### src/rtl/pixel_sequencer.sv
// pixel_sequencer
//   Walks every pixel of a frame in raster order and, inside each pixel,
//   every enabled layer, emitting one (x, y, layer) beat per accepted
//   valid/ready handshake. Also drives the layer counter's increment strobe
//   and active-low per-pixel clear.
//
// Ports
//   clk          in   clock, all state changes on the rising edge
//   reset        in   asynchronous active-low reset
//   frame_start  in   start request, honoured only in IDLE
//   abort        in   synchronous frame abort, honoured only in RUN
//   layer_max    in   [4:0] last enabled layer index, latched on start
//   out_ready    in   downstream accepts the current beat
//   out_valid    out  beat present on pixel_x / pixel_y / layer
//   pixel_x      out  [9:0] current column
//   pixel_y      out  [8:0] current line
//   layer        out  [4:0] current layer
//   last_layer   out  beat is the last layer of its pixel
//   last_pixel   out  beat is the final beat of the frame
//   layer_inc    out  accepted-beat strobe
//   layer_clr_n  out  low on acceptance of a last_layer beat
//   busy         out  high in RUN and DONE
//   frame_done   out  one-cycle pulse on normal frame completion
module pixel_sequencer #(
  parameter int H_PIXELS = 320,
  parameter int V_PIXELS = 240
) (
  input  logic       clk,
  input  logic       reset,
  input  logic       frame_start,
  input  logic       abort,
  input  logic [4:0] layer_max,
  input  logic       out_ready,
  output logic       out_valid,
  output logic [9:0] pixel_x,
  output logic [8:0] pixel_y,
  output logic [4:0] layer,
  output logic       last_layer,
  output logic       last_pixel,
  output logic       layer_inc,
  output logic       layer_clr_n,
  output logic       busy,
  output logic       frame_done
);

  typedef enum logic [1:0] {
    S_IDLE,
    S_RUN,
    S_DONE
  } state_e;

  localparam logic [9:0] X_LAST = 10'(H_PIXELS - 1);
  localparam logic [8:0] Y_LAST = 9'(V_PIXELS - 1);

  state_e     state_q, state_d;
  logic [9:0] x_q, x_d;
  logic [8:0] y_q, y_d;
  logic [4:0] layer_q, layer_d;
  logic [4:0] lmax_q, lmax_d;

  logic is_last_layer;
  logic is_last_pixel;
  logic accept;

  // Flags depend only on registered state, so out_valid never sees out_ready.
  assign is_last_layer = (layer_q == lmax_q);
  assign is_last_pixel = is_last_layer && (x_q == X_LAST) && (y_q == Y_LAST);
  assign accept        = (state_q == S_RUN) && out_ready;

  // State register
  // NOTE: sequential state uses non-blocking assignments so every register
  // samples the pre-edge values of the others, independent of block order.
  always_ff @(posedge clk or negedge reset) begin
    if (!reset) begin
      state_q <= S_IDLE;
      x_q     <= '0;
      y_q     <= '0;
      layer_q <= '0;
      lmax_q  <= '0;
    end else begin
      state_q <= state_d;
      x_q     <= x_d;
      y_q     <= y_d;
      layer_q <= layer_d;
      lmax_q  <= lmax_d;
    end
  end

  // Next-state logic
  // NOTE: every signal gets a hold/default value first so no path through
  // the case leaves it unassigned, which would infer a latch.
  always_comb begin
    state_d = state_q;
    x_d     = x_q;
    y_d     = y_q;
    layer_d = layer_q;
    lmax_d  = lmax_q;
    unique case (state_q)
      S_IDLE: begin
        if (frame_start) begin
          lmax_d  = layer_max;
          x_d     = '0;
          y_d     = '0;
          layer_d = '0;
          state_d = S_RUN;
        end
      end
      S_RUN: begin
        // Abort beats a coincident accept: the beat still strobes layer_inc
        // combinationally, but the walk does not advance.
        if (abort) begin
          x_d     = '0;
          y_d     = '0;
          layer_d = '0;
          state_d = S_IDLE;
        end else if (accept) begin
          if (is_last_pixel) begin
            x_d     = '0;
            y_d     = '0;
            layer_d = '0;
            state_d = S_DONE;
          end else if (!is_last_layer) begin
            layer_d = layer_q + 5'd1;
          end else begin
            layer_d = '0;
            if (x_q == X_LAST) begin
              x_d = '0;
              y_d = y_q + 9'd1;
            end else begin
              x_d = x_q + 10'd1;
            end
          end
        end
      end
      S_DONE:  state_d = S_IDLE;
      default: state_d = S_IDLE;
    endcase
  end

  // Output logic
  always_comb begin
    out_valid   = (state_q == S_RUN);
    busy        = (state_q != S_IDLE);
    frame_done  = (state_q == S_DONE);
    pixel_x     = x_q;
    pixel_y     = y_q;
    layer       = layer_q;
    last_layer  = is_last_layer;
    last_pixel  = is_last_pixel;
    layer_inc   = accept;
    layer_clr_n = !(accept && is_last_layer);
  end

endmodule

### config.mk
export PLATFORM = ihp-sg13g2
export DESIGN_NAME = pixel_sequencer
export DESIGN_NICKNAME = d
export VERILOG_FILES = /design/src/rtl/pixel_sequencer.sv
export SDC_FILE = /design/constraint.sdc
export NUM_CORES = 1
export LEC_CHECK = 0
export ABC_AREA = 1
export BUFFER_PORTS_ARGS = -buffer_cell sg13g2_buf_2
export CORE_MARGIN = 17
export CORE_UTILIZATION = 34
export DETAILED_ROUTE_END_ITERATION = 8
export PLACE_DENSITY_LB_ADDON = 0.08
export SLEW_MARGIN = 10
export SYNTH_ARGS = -nofsm -noshare
export SYNTH_HDL_FRONTEND = slang
export SYNTH_SLANG_ARGS = --single-unit
export TNS_END_PERCENT = 50
### constraint.sdc
create_clock -name clk -period 1.15 [get_ports clk]
set_input_delay 0.115 -clock clk [delete_from_list [all_inputs] [get_ports clk]]
set_output_delay 0.115 -clock clk [all_outputs]
set_load 0.01 [all_outputs]
; Yosys cells after proc, flatten, opt, wreduce, memory -nomap -nowiden
; Index checks and enable logic that the tools add are counted.
[word_totals]
ff_bits = 31
inputBits = 10
output_inout_bits = 31
elab_cells = 56
[op_classes]
addsub = 3
n_eq_ne = 10
muxes = 25
n_reduce_logical = 13
[op_table]
columns = operator, count
row1 = $mux 10, 6
row2 = $mux 9, 6
row3 = $mux 5, 5
row4 = $pmux 10 s2, 1
row5 = $pmux 9 s2, 1
row6 = $add 10x1->10 const B, 1
row7 = $eq 10x9->1 const B, 1
row8 = $pmux 5 s2, 1
row9 = $add 9x1->9 const B, 1
row10 = $eq 9x8->1 const B, 1
row11 = $mux 2, 4
row12 = $ne 4x2->1 const B, 2
row13 = $ne 3x2->1 const B, 2
row14 = $reduce_and 3->1, 2
row15 = $add 5x1->5 const B, 1
row16 = $eq 5x5->1, 1
row17 = $reduce_and 5->1, 1
row18 = $logic_and 1x1->1, 4
row19 = $pmux 2 s2, 1
row20 = $reduce_and 4->1, 1
row21 = $reduce_bool 2->1, 2
row22 = $eq 2x1->1 const B, 1
row23 = $eq 2x2->1 const B, 1
row24 = $logic_not 2->1, 1
row25 = other kinds (3), 3

; Depth between registers and ports, before layout
; Gate-level depths: netlist of run 1.
[depth]
ltp_word = 7
depth_mapped = 11
depth_no_buf = 10

; Least setup slack after synthesis of run 1
; OpenSTA, ideal clock, no wires.
[synth_timing]
path_type = flip-flop to flip-flop
start = register layer_q[3] (netlist: layer[3])
end = register y_q[2] (netlist: pixel_y[2])
setup_time_ps = 128
arrival_ps = 989
required_ps = 1022
path_slack_ps = 33
stages_incl_launch_ff = 9
path_buffers = 1
synth_period_minus_slack_ps = 1117
path_cell_list = dfrbpq_1 > xor2_1 > nor2_1 > nor2b_2 > nor2_1 > nor2_2 > nand2b_2 > buf_4 > o21ai_1
[synth_between]
elab_chain_cells = 7
word_cells_on_any_way = 10
cone_classes = eq/ne (3) / mux (4) / reduce/logical (3)
[synth_rtl]
columns = element, line
row1 = start: declaration, 58  ; logic [4:0] layer_q, layer_d;
row2 = start signal: assignment, 84  ; layer_q <= layer_d;
row3 = $eq 5x5->1 *, 66  ; assign is_last_layer = (layer_q == lmax_q);
row4 = via last_layer, 38  ; output logic last_layer,
row5 = $logic_and 1x1->1 (2 in a row), 67  ; assign is_last_pixel = is_last_layer && (x_q == X_LAST) && (y_q == Y_LAST);
row6 = $mux 9, 117  ; if (is_last_pixel) begin
row7 = $mux 9, 116  ; end else if (accept) begin
row8 = $mux 9, 111  ; if (abort) begin
row9 = $pmux 9 s2, 98  ; unique case (state_q)
row10 = end signal: assignment, 83  ; y_q <= y_d;
row11 = end: declaration, 57  ; logic [8:0] y_q, y_d;
; Mark *: on every way through the listed nets, which the timed path passes. The rest lies on a longest branch. The select of a mux whose other input is x is not followed.
; A chain may end at the register's enable or synchronous reset.

; Worst setup path after layout of run 1
[layout_timing]
start = register x_q[0] (netlist: pixel_x[0])
end = output last_pixel
[layout_between]
elab_chain_cells = 3
[layout_rtl]
columns = element, line
row1 = start: declaration, 56  ; logic [9:0] x_q, x_d;
row2 = start signal: assignment, 76  ; x_q <= '0;
row3 = start signal: assignment, 82  ; x_q <= x_d;
row4 = $eq 10x9->1, 67
row5 = $logic_and 1x1->1 (2 in a row), 67
row6 = end: declaration, 39  ; output logic last_pixel,
; Every way passes these cells.

==> results by group, run 1 <==
Run status
  – Status: finished with violations
  – Failing checks: setup timing

STA
  – RSZ-0062 raised after global routing: true
  – Final Setup Violations: 11
  – WHS: 0.08299 ns
  – Final WS setup: -0.05967 ns
  – Final hold vios: 0
  – Relative slew slack: about nine tenths
  – Worst Skew: 0.004396 ns
  – Max-fanout violation count: 0
  – Setup_tns: -0.3196 ns
  – Period minus WS final: 1.210 ns
  – Final period util: 105.2%
  – Final Slew Violations: 0
  – Worst Tran Pin Value: approximately 0.23 ns
  – FMAX: 826.7 MHz

Clock tree
  – CTS tree: built
  – Clk buf depth: 2
  – CTS buffer count: 9
  – Clock Latency Late Sink: about 0.23 ns
  – Clock Sinks: 31
  – CTS clk-pin slew, worst paths: 0.04 ns
  – H-tree levels: 3
  – CTS root buffer: buf_4

Critical path
  – CP max-delay cell: dfrbpq_2
  – Worst path top cell family by delay: simple AND/OR/NAND/NOR gates
  – Worst Setup Start Kind: flop
  – Crit path buffers/inverters: 3
  – CP max FO: 2
  – Crit path capture type: output port
  – Critical Path Max Stage Delay: 0.19 ns
  – Crit-path cells: nand2_2 -> nor2b_2 -> nand3_1 -> nor2_2 -> nand3_1 -> buf_2 -> inv_2 -> buf_2
  – Critical path required time: 1.03 ns
  – WS Path Type: flop to output port
  – Critical path arrival: around 1.1 ns

Synthesis
  – Gate count of the mapped netlist: 205
  – Avg Inst Size Synth: 14.90 sq um
  – Post-Syn Nets: 215
  – Ys Warns: 1
  – Distinct cells, synth: 22
  – Yosys reg bits: 31
  – XOR/XNOR Fraction of Synth Area: 5.229%
  – Post-synthesis compound-gate area fraction: approximately 7.7%
  – Simple-gate portion of the synthesized area: around 29%
  – Largest family of logic cells by synthesized area: simple AND/OR/NAND/NOR gates
  – Synth Cell Area: 0.003054 sq mm
  – Sequential element share of the synthesized area: 49.73%
  – Post-synthesis mux area share: 2.971%

Floorplanning
  – Row count: 24
  – Die Area: 0.01658 sq mm
  – Die width: 128.8 um
  – Chip height: about 130 um
  – Core box area: 0.008535 sq mm
  – Well Taps: 0
  – Starting density of the core: around 36%
  – # IOs: between 40 and 50

Job
  – Max Cap Violations: 0

Detailed routing
  – WL/cell: 20.33 um
  – DR vias: 1,630
  – Drc violations: 0
  – WL final: 6527 um
  – Vias/cell: 5.078
  – ANT nets after route: 0
  – 1st-iter DRT viols: 67
  – Pre-antenna DRT Iters: 4

Finish
  – Share of post-route cells with drive strength above 1: 36.45%
  – Area Overhead vs Synth: 39.69%
  – Ant diodes: 0
  – Register area: 0.001539 sq mm
  – Nets: 332
  – Multi-input gate area: 0.001479 sq mm
  – Final-layout fill cell count: 528
  – Most frequent cells in the layout: buf_2 (52), buf_1 (52), nand2_1 (32), dfrbpq_1 (20), inv_1 (18)

Global route
  – Antenna violations before repair: 0
  – Vias in the first global route: about 1,700
  – Largest net degree at the start of global routing: 9
  – Grt total ovfl: 0
  – First-pass GRT wire length: 9950 um
  – GRT Resource Usage Total: ~5.6%

Pwr
  – Sw power: 1042 uW
  – Combinational share of power: 37.1%
  – Leakage: 0.2861 uW
  – Pwr/cell area: just under 900 mW/mm^2
  – Max VDD drop: 7331 uV
  – Power share of the clock group: 14.5%
  – Int Pwr: 2769 uW
  – Switch share: 27.34%
  – Sequential power share: between 40% and 50%

Place
  – Post-DP HPWL: 4612 um
  – Post-Place Setup Slack: -0.01297 ns
  – GP Congestion: ~0.47
  – # port buffers: 40

Worst hold path
  – Worst min path class: input pin to flop
[layout make-up]
| cell class | instances | area share [%] |
|---|---|---|
| Timing Repair Buffer | 110 | 23.22 |
| Inverter | 21 | 2.850 |
| Clock inverter | 1 | 0.1276 |
| Multi-Input combinational cell | 149 | 34.67 |
| Sequential cell | 31 | 36.07 |
| Clock buffer | 9 | 3.063 |
[metal layers]
layer / global-route usage, % / wire, um
Metal3: 8.955 / 2685
Metal4: 0 / 79
Metal2: 13.88 / 3763
Metal5: 0 / 0
[registers in the layout (all words and copies together), names as in the netlist]
| signal | count |
|---|---|
| state_q | 2 |
| pixel_y | 9 |
| pixel_x | 10 |
| layer | 5 |
| lmax_q | 5 |
[repair_timing]
| action | in CTS | in global routing |
|---|---|---|
| resized for setup | 9 | 48 |
| hold buffers | 0 | 0 |
| setup endpoints to repair | 11 | 28 |
| pin swaps | 8 | 24 |
| cloned | 0 | 0 |
| setup buffers | 30 | 12 |
[final timing paths]
kind	end	start	cells after the start	slack, ns
max	last_pixel	pixel_x[0]	8	-0.06
min in group asynchronous	pixel_x[3]	reset	1	0.13
min	lmax_q[1]	layer_max[1]	2	0.08
max reg2reg	pixel_y[2]	layer[4]	9	-0.06
max in group asynchronous	lmax_q[3]	reset	2	0.72
min reg2reg	pixel_y[4]	pixel_y[4]	2	0.30
[synth_stat cells]
| master | instances | area (sq um) |
|---|---|---|
| nand2_1 | 39 | 283.0 |
| dfrbpq_1 | 31 | 1519 |
| nor2_1 | 24 | 174.2 |
| inv_1 | 21 | 114.3 |
| nand3_1 | 16 | 145.2 |
| o21ai_1 | 15 | 136.1 |
| a21oi_1 | 11 | 99.79 |
| nor3_1 | 6 | 54.43 |
| xor2_1 | 6 | 87.09 |
| mux2_1 | 5 | 90.72 |
| nand2b_1 | 5 | 45.36 |
| nor2_2 | 5 | 54.43 |
| xnor2_1 | 5 | 72.58 |
| buf_2 | 3 | 27.22 |
| nor2b_1 | 3 | 27.22 |
| nand2_2 | 2 | 21.77 |
| nand2b_2 | 2 | 29.03 |
| nor2b_2 | 2 | 25.40 |
| and2_1 | 1 | 9.072 |
| buf_4 | 1 | 14.52 |
| nand3b_1 | 1 | 12.70 |
| nand4_1 | 1 | 10.89 |
[kinds of logic (layout without fill, tap and decap cells)]
logic type / Yosys count / in the layout
and+or+nand+nor: 107 / 107
buffers and inverters: 25 / 141
xor gates and xnor gates: 11 / 11
muxes: 5 / 5
AOI/OAI and AO/OA: 26 / 26
DFF: 31 / 31
[power by group through the flow]
| stage | registers [uW] | clock network, uW | logic (uW) |
|---|---|---|---|
| finish | 1840 | 552 | 1420 |
| global route | 1860 | 612 | 1560 |
| floorplan | 1870 | 0 | 626 |
| global placement | 1840 | 0 | 1070 |
| detailed placement | 1850 | 0 | 1070 |
| CTS | 1830 | 571 | 1180 |
[per-stage QoR]
step / total power (uW) / cell area (sq um) / utilization [%] / std cells
global placement: 2914 / 3667 / 42.96 / 279
CTS: 3581 / 4044 / 47.39 / 319
detailed placement: 2919 / 3667 / 42.96 / 279
floorplan: 2494 / 3054 / - / 205
global route: 4031 / 4266 / 49.98 / 321
finish: 3811 / 4266 / 49.98 / 321
No activity file was read; power rests on OpenSTA's default activity.
==> inputs of run 2 (changes only) <==
--- a/config.mk
+++ b/config.mk
@@ -9,6 +9,7 @@
 export BUFFER_PORTS_ARGS = -buffer_cell sg13g2_buf_2
 export CORE_MARGIN = 17
 export CORE_UTILIZATION = 34
+export CTS_BUF_LIST = sg13g2_buf_8 sg13g2_buf_16
 export DETAILED_ROUTE_END_ITERATION = 8
 export PLACE_DENSITY_LB_ADDON = 0.08
 export SLEW_MARGIN = 10
==> run 2 against run 1 <==
Core utilization decreased by 0.28 points; first-iteration DRC count increased by 4.5%; highest routed layer unchanged; the run now ends clean; final cell count decreased by 0.31%; critical path type unchanged.
==> results by group, run 2 (synthesis results as in run 1) <==
Run status
  – Status: finished, final reports clean

Critical path
  – R2r endpoint: pixel_y[2]
  – Critical path arrival: 1.03 ns (-0.06 ns)
  – WS Path Type: flop to output port
  – R2R Path Start: lmax_q[0]
  – CP max FO: 4 (+2)
  – Crit path capture type: output port
  – Worst Setup Start Kind: flop
  – Worst r2r path cells: 8 (-1)
  – Reg2reg setup slack: 0.02 ns (+0.08 ns)
  – Critical path required time: 1.03 ns (about the same)

Global route
  – Grt total ovfl: 0 (unchanged)
  – Largest net degree at the start of global routing: 9 (unchanged)
  – First-pass GRT wire length: 9619 um (-3.3%)
  – Vias in the first global route: 1,651 (-1.1%)
  – Antenna violations before repair: 0 (unchanged)
  – GRT Resource Usage Total: 5.405% (-0.16 points)

Clock tree
  – CTS root buffer: buf_8
  – CTS tree: built
  – Clock Sinks: 31 (unchanged)
  – H-tree levels: 3 (unchanged)
  – CTS clk-pin slew, worst paths: 0.02 ns (-0.02 ns)
  – Clk buf depth: 2 (unchanged)
  – CTS buffer count: 9 (unchanged)
  – Clock Latency Late Sink: 0.17 ns (-0.06 ns)

Finish
  – Final instance area: 0.004242 sq mm (-0.55%)
  – Final-layout fill cell count: 525 (-0.57%)
  – Most frequent cells in the layout: buf_1 (55), buf_2 (50), nand2_1 (36), dfrbpq_1 (24), inv_1 (19)
  – Largest register FFs: 10 (unchanged)
  – Ant diodes: 0 (unchanged)
  – Fin cells: 320 (-0.31%)
  – Area Overhead vs Synth: 38.92%
  – Nets: 331 (-0.30%)
  – Share of post-route cells with drive strength above 1: 30.31% (-6.1 points)
  – Commonest non-fill, non-tap cell in the layout: buf_1
  – Final core utilization: 49.70% (-0.28 points)

Detailed routing
  – Pre-antenna DRT Iters: 4 (unchanged)
  – Routed Metal3 length: 2622 um (-2.3%)
  – ANT nets after route: 0 (unchanged)
  – WL final: 6270 um (-3.9%)
  – Routed wl Metal4: 132 um (+67%)
  – Wire length on Metal2: 3514 um (-6.6%)
  – 1st-iter DRT viols: 70 (+4.5%)
  – DR vias: 1,623 (-0.43%)
  – Drc violations: 0 (unchanged)
  – Vias/cell: 5.072 (-0.12%)
  – WL/cell: 19.59 um (-3.6%)

Pwr
  – Switch share: 26.00% (-1.3 points)
  – Sequential power share: 45.7% (-2.7 points)
  – Leakage: 0.2888 uW (+0.95%)
  – Combinational share of power: 32.3% (-4.8 points)
  – Max VDD drop: 7342 uV (+0.14%)
  – Int Pwr: 2980 uW (+7.6%)
  – Power share of the clock group: 22.0% (+7.5 points)
  – Pwr/cell area: 949.4 mW/mm^2 (+6.3%)
  – Sw power: 1047 uW (+0.51%)

Floorplanning
  – Chip height: 128.8 um (unchanged)
  – Starting density of the core: 35.78% (unchanged)
  – Row count: 24 (unchanged)
  – Core box area: 0.008535 sq mm (unchanged)
  – # IOs: 41 (unchanged)
  – Die width: 128.8 um (unchanged)
  – Well Taps: 0 (unchanged)
  – Die Area: 0.01658 sq mm (unchanged)

Place
  – # port buffers: 40 (unchanged)
  – Placed insts: 279 (unchanged)
  – Post-DP HPWL: 4612 um (unchanged)
  – GP Congestion: 0.4720 (unchanged)
  – Cell Area, Placed: 0.003667 sq mm (unchanged)

STA
  – Final hold vios: 0 (unchanged)
  – Final period util: 99.48% (-5.7 points)
  – Period minus WS final: 1.144 ns (-0.06563 ns)
  – WHS: 0.1400 ns (+0.05702 ns)
  – Max-fanout violation count: 0 (unchanged)
  – RSZ-0062 raised after global routing: true
  – Final Slew Violations: 0 (unchanged)
  – Worst Skew: 0.002432 ns (-0.001964 ns)
  – FMAX: 874.1 MHz (+5.7%)
  – Final Setup Violations: 0 (-11)
  – Relative slew slack: 90.76% (about the same)
  – Worst Tran Pin Value: 0.2317 ns (-0.001811 ns)

Worst hold path
  – Worst min path class: input pin to flop
  – Min-delay src: layer_max[1]
  – Hold depth: 2 (unchanged)
  – End of the worst hold path: lmax_q[1]

Job
  – Max Cap Violations: 0 (unchanged)
## run 2: worst max path at each step
stage,slack (ns),from,endpoint,cells after the start
finish,0.006,lmax_q[0],last_pixel,7
floorplan,0.03,layer[3],pixel_y[2],8
global placement,0.006,state_q[0],pixel_x[5],11
CTS,-0.03,pixel_x[1],last_pixel,8
global route,-0.1,state_q[0],pixel_x[1],11
detailed placement,-0.01,state_q[0],pixel_x[5],11
## run 2: through the flow
| step | setup WS, ns | total power, uW | TNS [ns] |
|---|---|---|---|
| 3_5_place_dp | -0.01297 | 2919 | -0.01345 |
| 2_1_floorplan | 0.03294 | 2494 | 0 |
| 3_3_place_gp | 0.005731 | 2914 | 0 |
| 5_1_grt | -0.09913 | 4254 | -1.582 |
| 6_report | 0.005951 | 4027 | 0 |
| 4_1_cts | -0.02740 | 3890 | -0.04621 |
## run 2: area by class of cell
type / instances / area (sq um) / share of cell area, %
multi-input combinational: 149 / 1435 / 33.83
clock buffer: 9 / 212.3 / 5.004
inverter: 21 / 119.8 / 2.823
clock inverter: 1 / 5.443 / 0.1283
sequential: 31 / 1531 / 36.10
timing repair buffer: 109 / 938.0 / 22.11
## run 2: repair_timing
item	CTS	global route
pin swaps	5	11
endpoints found under the setup margin	5	26
hold buffers	0	0
setup buffers	23	10
resized for setup	7	27
## run 2: worst max-delay path, stage by stage, from the launching register on
cell and delay [ns]:
dfrbpq_1 0.20, xnor2_1 0.10, nand3_1 0.11, nor2b_2 0.11
nand3_1 0.13, buf_2 0.11, inv_2 0.02, buf_2 0.07
## run 2: per-layer routing
layer / vias up / GRT usage [%] / share of wire (%)
Metal5: - / 0 / 0
Metal4: 0 / 0 / 2.1
Metal3: 28 / 8.427 / 42
Metal2: 678 / 13.82 / 56
Metal1: 917 / - / -
## run 2: power by group through the flow
stage	registers (uW)	clock network [uW]	logic, uW
final	1840	884	1300
after global routing	1860	947	1450
after CTS	1840	906	1150
after detailed placement	1850	0	1070
after global placement	1840	0	1070
after floorplan	1870	0	626
==> inputs of run 3 (changes only) <==
--- a/config.mk
+++ b/config.mk
@@ -7,6 +7,8 @@
 export LEC_CHECK = 0
 export ABC_AREA = 1
 export BUFFER_PORTS_ARGS = -buffer_cell sg13g2_buf_2
+export CELL_PAD_IN_SITES_DETAIL_PLACEMENT = 0
+export CELL_PAD_IN_SITES_GLOBAL_PLACEMENT = 2
 export CORE_MARGIN = 17
 export CORE_UTILIZATION = 34
 export CTS_BUF_LIST = sg13g2_buf_8 sg13g2_buf_16
==> run 3 against run 2 <==
Via count down 3.9%; power is 1.6% lower; clock skew is 0.00057 ns higher; routed wire length grew 0.73%; first-iteration DRC count is 31% lower; fmax decreased by 0.43%; count of clock-buffer cells in the layout did not move; global-route usage barely moved; cell area decreased by 0.77%; die area is the same; non-clock buffer count fell by 2; largest cell class unchanged; largest power group unchanged; highest routed layer unchanged.
==> results by group, run 3 (synthesis results as in run 1) <==
Finish
  – Final instance area: 0.004209 sq mm (-0.77%)
  – Ant diodes: 0 (unchanged)
  – Share of post-route cells with drive strength above 1: 30.50% (+0.19 points)
  – Area Overhead vs Synth: 37.85%
  – Largest register FFs: 10 (unchanged)
  – Most frequent cells in the layout: buf_1 (54), buf_2 (50), nand2_1 (34), dfrbpq_1 (24), inv_1 (20)
  – Commonest non-fill, non-tap cell in the layout: buf_1
  – Nets: 329 (-0.60%)

STA
  – Final Setup Violations: 0 (unchanged)
  – Worst Skew: 0.002997 ns (+0.0005657 ns)
  – Max-fanout violation count: 0 (unchanged)
  – Final hold vios: 0 (unchanged)
  – Relative slew slack: 90.24% (-0.52 points)
  – Period minus WS final: 1.149 ns (+0.004891 ns)
  – Worst Tran Pin Value: 0.2447 ns (+0.01293 ns)
  – Final period util: 99.91% (+0.43 points)
  – Final WS setup: 0.001061 ns (-0.004891 ns)
  – FMAX: 870.4 MHz (-0.43%)
  – Final Slew Violations: 0 (unchanged)
  – RSZ-0062 raised after global routing: true

Floorplanning
  – Chip height: 128.8 um (unchanged)
  – Row count: 24 (unchanged)
  – # IOs: 41 (unchanged)
  – Die width: 128.8 um (unchanged)
  – Starting density of the core: 35.78% (unchanged)
  – Die Area: 0.01658 sq mm (unchanged)
  – Well Taps: 0 (unchanged)
  – Core box area: 0.008535 sq mm (unchanged)

Job
  – Max Cap Violations: 0 (unchanged)

Detailed routing
  – Pre-antenna DRT Iters: 4 (unchanged)
  – WL final: 6316 um (+0.73%)
  – WL/cell: 19.86 um (+1.4%)
  – ANT nets after route: 0 (unchanged)
  – 1st-iter DRT viols: 48 (-31%)
  – Drc violations: 0 (unchanged)
  – Vias/cell: 4.906 (-3.3%)
  – DR vias: 1,560 (-3.9%)

Global route
  – Largest net degree at the start of global routing: 9 (unchanged)
  – Grt total ovfl: 0 (unchanged)
  – Antenna violations before repair: 0 (unchanged)
  – Metal4 GRT Util: 0% (unchanged)
  – Metal2 Usage GRT: 13.44% (-0.37 points)
  – First-pass GRT wire length: 9705 um (+0.89%)
  – GRT Resource Usage Total: 5.430% (+0.025 points)
  – Vias in the first global route: 1,618 (-2.0%)
  – Gr busiest metal: Metal2
  – Metal3 Resource Use GR: 8.801% (+0.37 points)

Worst hold path
  – Hold depth: 2 (unchanged)
  – Min-delay src: layer_max[1]
  – Worst min path class: input pin to flop
  – End of the worst hold path: lmax_q[1]

Clock tree
  – H-tree levels: 3 (unchanged)
  – Clock Latency Late Sink: 0.17 ns (about the same)
  – CTS clk-pin slew, worst paths: 0.02 ns (about the same)
  – CTS buffer count: 9 (unchanged)
  – CTS tree: built
  – Clk buf depth: 2 (unchanged)
  – Clock Sinks: 31 (unchanged)
  – CTS root buffer: buf_8

Critical path
  – Worst r2r path cells: 10 (+2)
  – Critical path arrival: 1.19 ns (+0.16 ns)
  – Worst Setup Start Kind: flop
  – CP max FO: 4 (unchanged)
  – R2r endpoint: pixel_y[1]
  – Reg2reg setup slack: 0.001 ns (-0.02 ns)
  – R2R Path Start: pixel_x[0]
  – Crit path capture type: flop
  – WS Path Type: flop to flop
  – Critical path required time: 1.19 ns (+0.16 ns)

Pwr
  – Tot Pwr: 3964 uW (-1.6%)
  – Power share of the clock group: 22.2% (+0.2 points)
  – Switch share: 26.12% (+0.12 points)
  – Max VDD drop: 12,780 uV (+74%)
  – Sw power: 1035 uW (-1.1%)
  – Combinational share of power: 31.5% (-0.8 points)
  – Pwr/cell area: 941.6 mW/mm^2 (-0.82%)
  – Int Pwr: 2928 uW (-1.7%)
  – Sequential power share: 46.3% (+0.6 points)
  – Leakage: 0.2902 uW (+0.46%)

Run status
  – Status: finished, final reports clean

Place
  – Post-Place Setup Slack: 0.002711 ns (+0.01568 ns)
  – Post-DP HPWL: 4801 um (+4.1%)
  – # port buffers: 40 (unchanged)
  – Cell Area, Placed: 0.003721 sq mm (+1.5%)
  – GP Congestion: 0.4705 (-0.32%)
-- run 3: power groups by stage --
stage	clock network [uW]	logic, uW	registers [uW]
after global routing	942	1390	1850
after detailed placement	0	1080	1830
after global placement	0	1080	1830
after floorplan	0	626	1870
after CTS	901	1150	1820
final	879	1250	1840
-- run 3: routing by layer --
metal	up-vias	wire, um
Metal1	912	-
Metal2	640	3535
Metal3	8	2746
Metal4	0	34
Metal5	-	0
-- run 3: timing repair --
item,4_1_cts,5_1_grt
gates resized for setup,5,28
pin swaps,6,14
setup endpoints to repair,9,27
setup buffers,14,11
hold buffers,0,0
-- run 3: final cells by class --
type,instances,area (sq um)
Clock buffer,9,212.3
Fill cell,524,4326
Sequential cell,31,1531
Clock inverter,1,5.443
Inverter,21,117.9
Timing Repair Buffer,107,898.1
Multi-Input combinational cell,149,1444
-- run 3: worst max path at each step --
stage / startpoint / to / slack [ns]
6_report: pixel_x[0] / pixel_y[1] / 0.001
5_1_grt: pixel_y[1] / last_pixel / -0.07
4_1_cts: pixel_y[0] / last_pixel / -0.007
3_5_place_dp: state_q[0] / pixel_x[5] / 0.003
3_3_place_gp: pixel_y[2] / pixel_y[7] / 0.03
2_1_floorplan: layer[3] / pixel_y[2] / 0.03
-- run 3: critical path, stage by stage, from the launching register on --
cell	delay (ns)
dfrbpq_1	0.18
nand2_2	0.06
nor2b_2	0.06
nand3_1	0.09
buf_4	0.09
nor2_2	0.06
buf_1	0.09
nor2_2	0.04
nand2b_2	0.15
buf_2	0.12
o21ai_1	0.08
-- run 3: stage by stage --
step           util [%]  setup TNS (ns)  instances  hold WS, ns
4_1_cts           47.53       -0.008956        310       0.1328
3_5_place_dp      43.60               0        286       0.2950
2_1_floorplan         -               0        205       0.2120
5_1_grt           49.32          -1.102        318       0.1306
6_report          49.32               0        318       0.1447
3_3_place_gp      43.60               0        286       0.2982
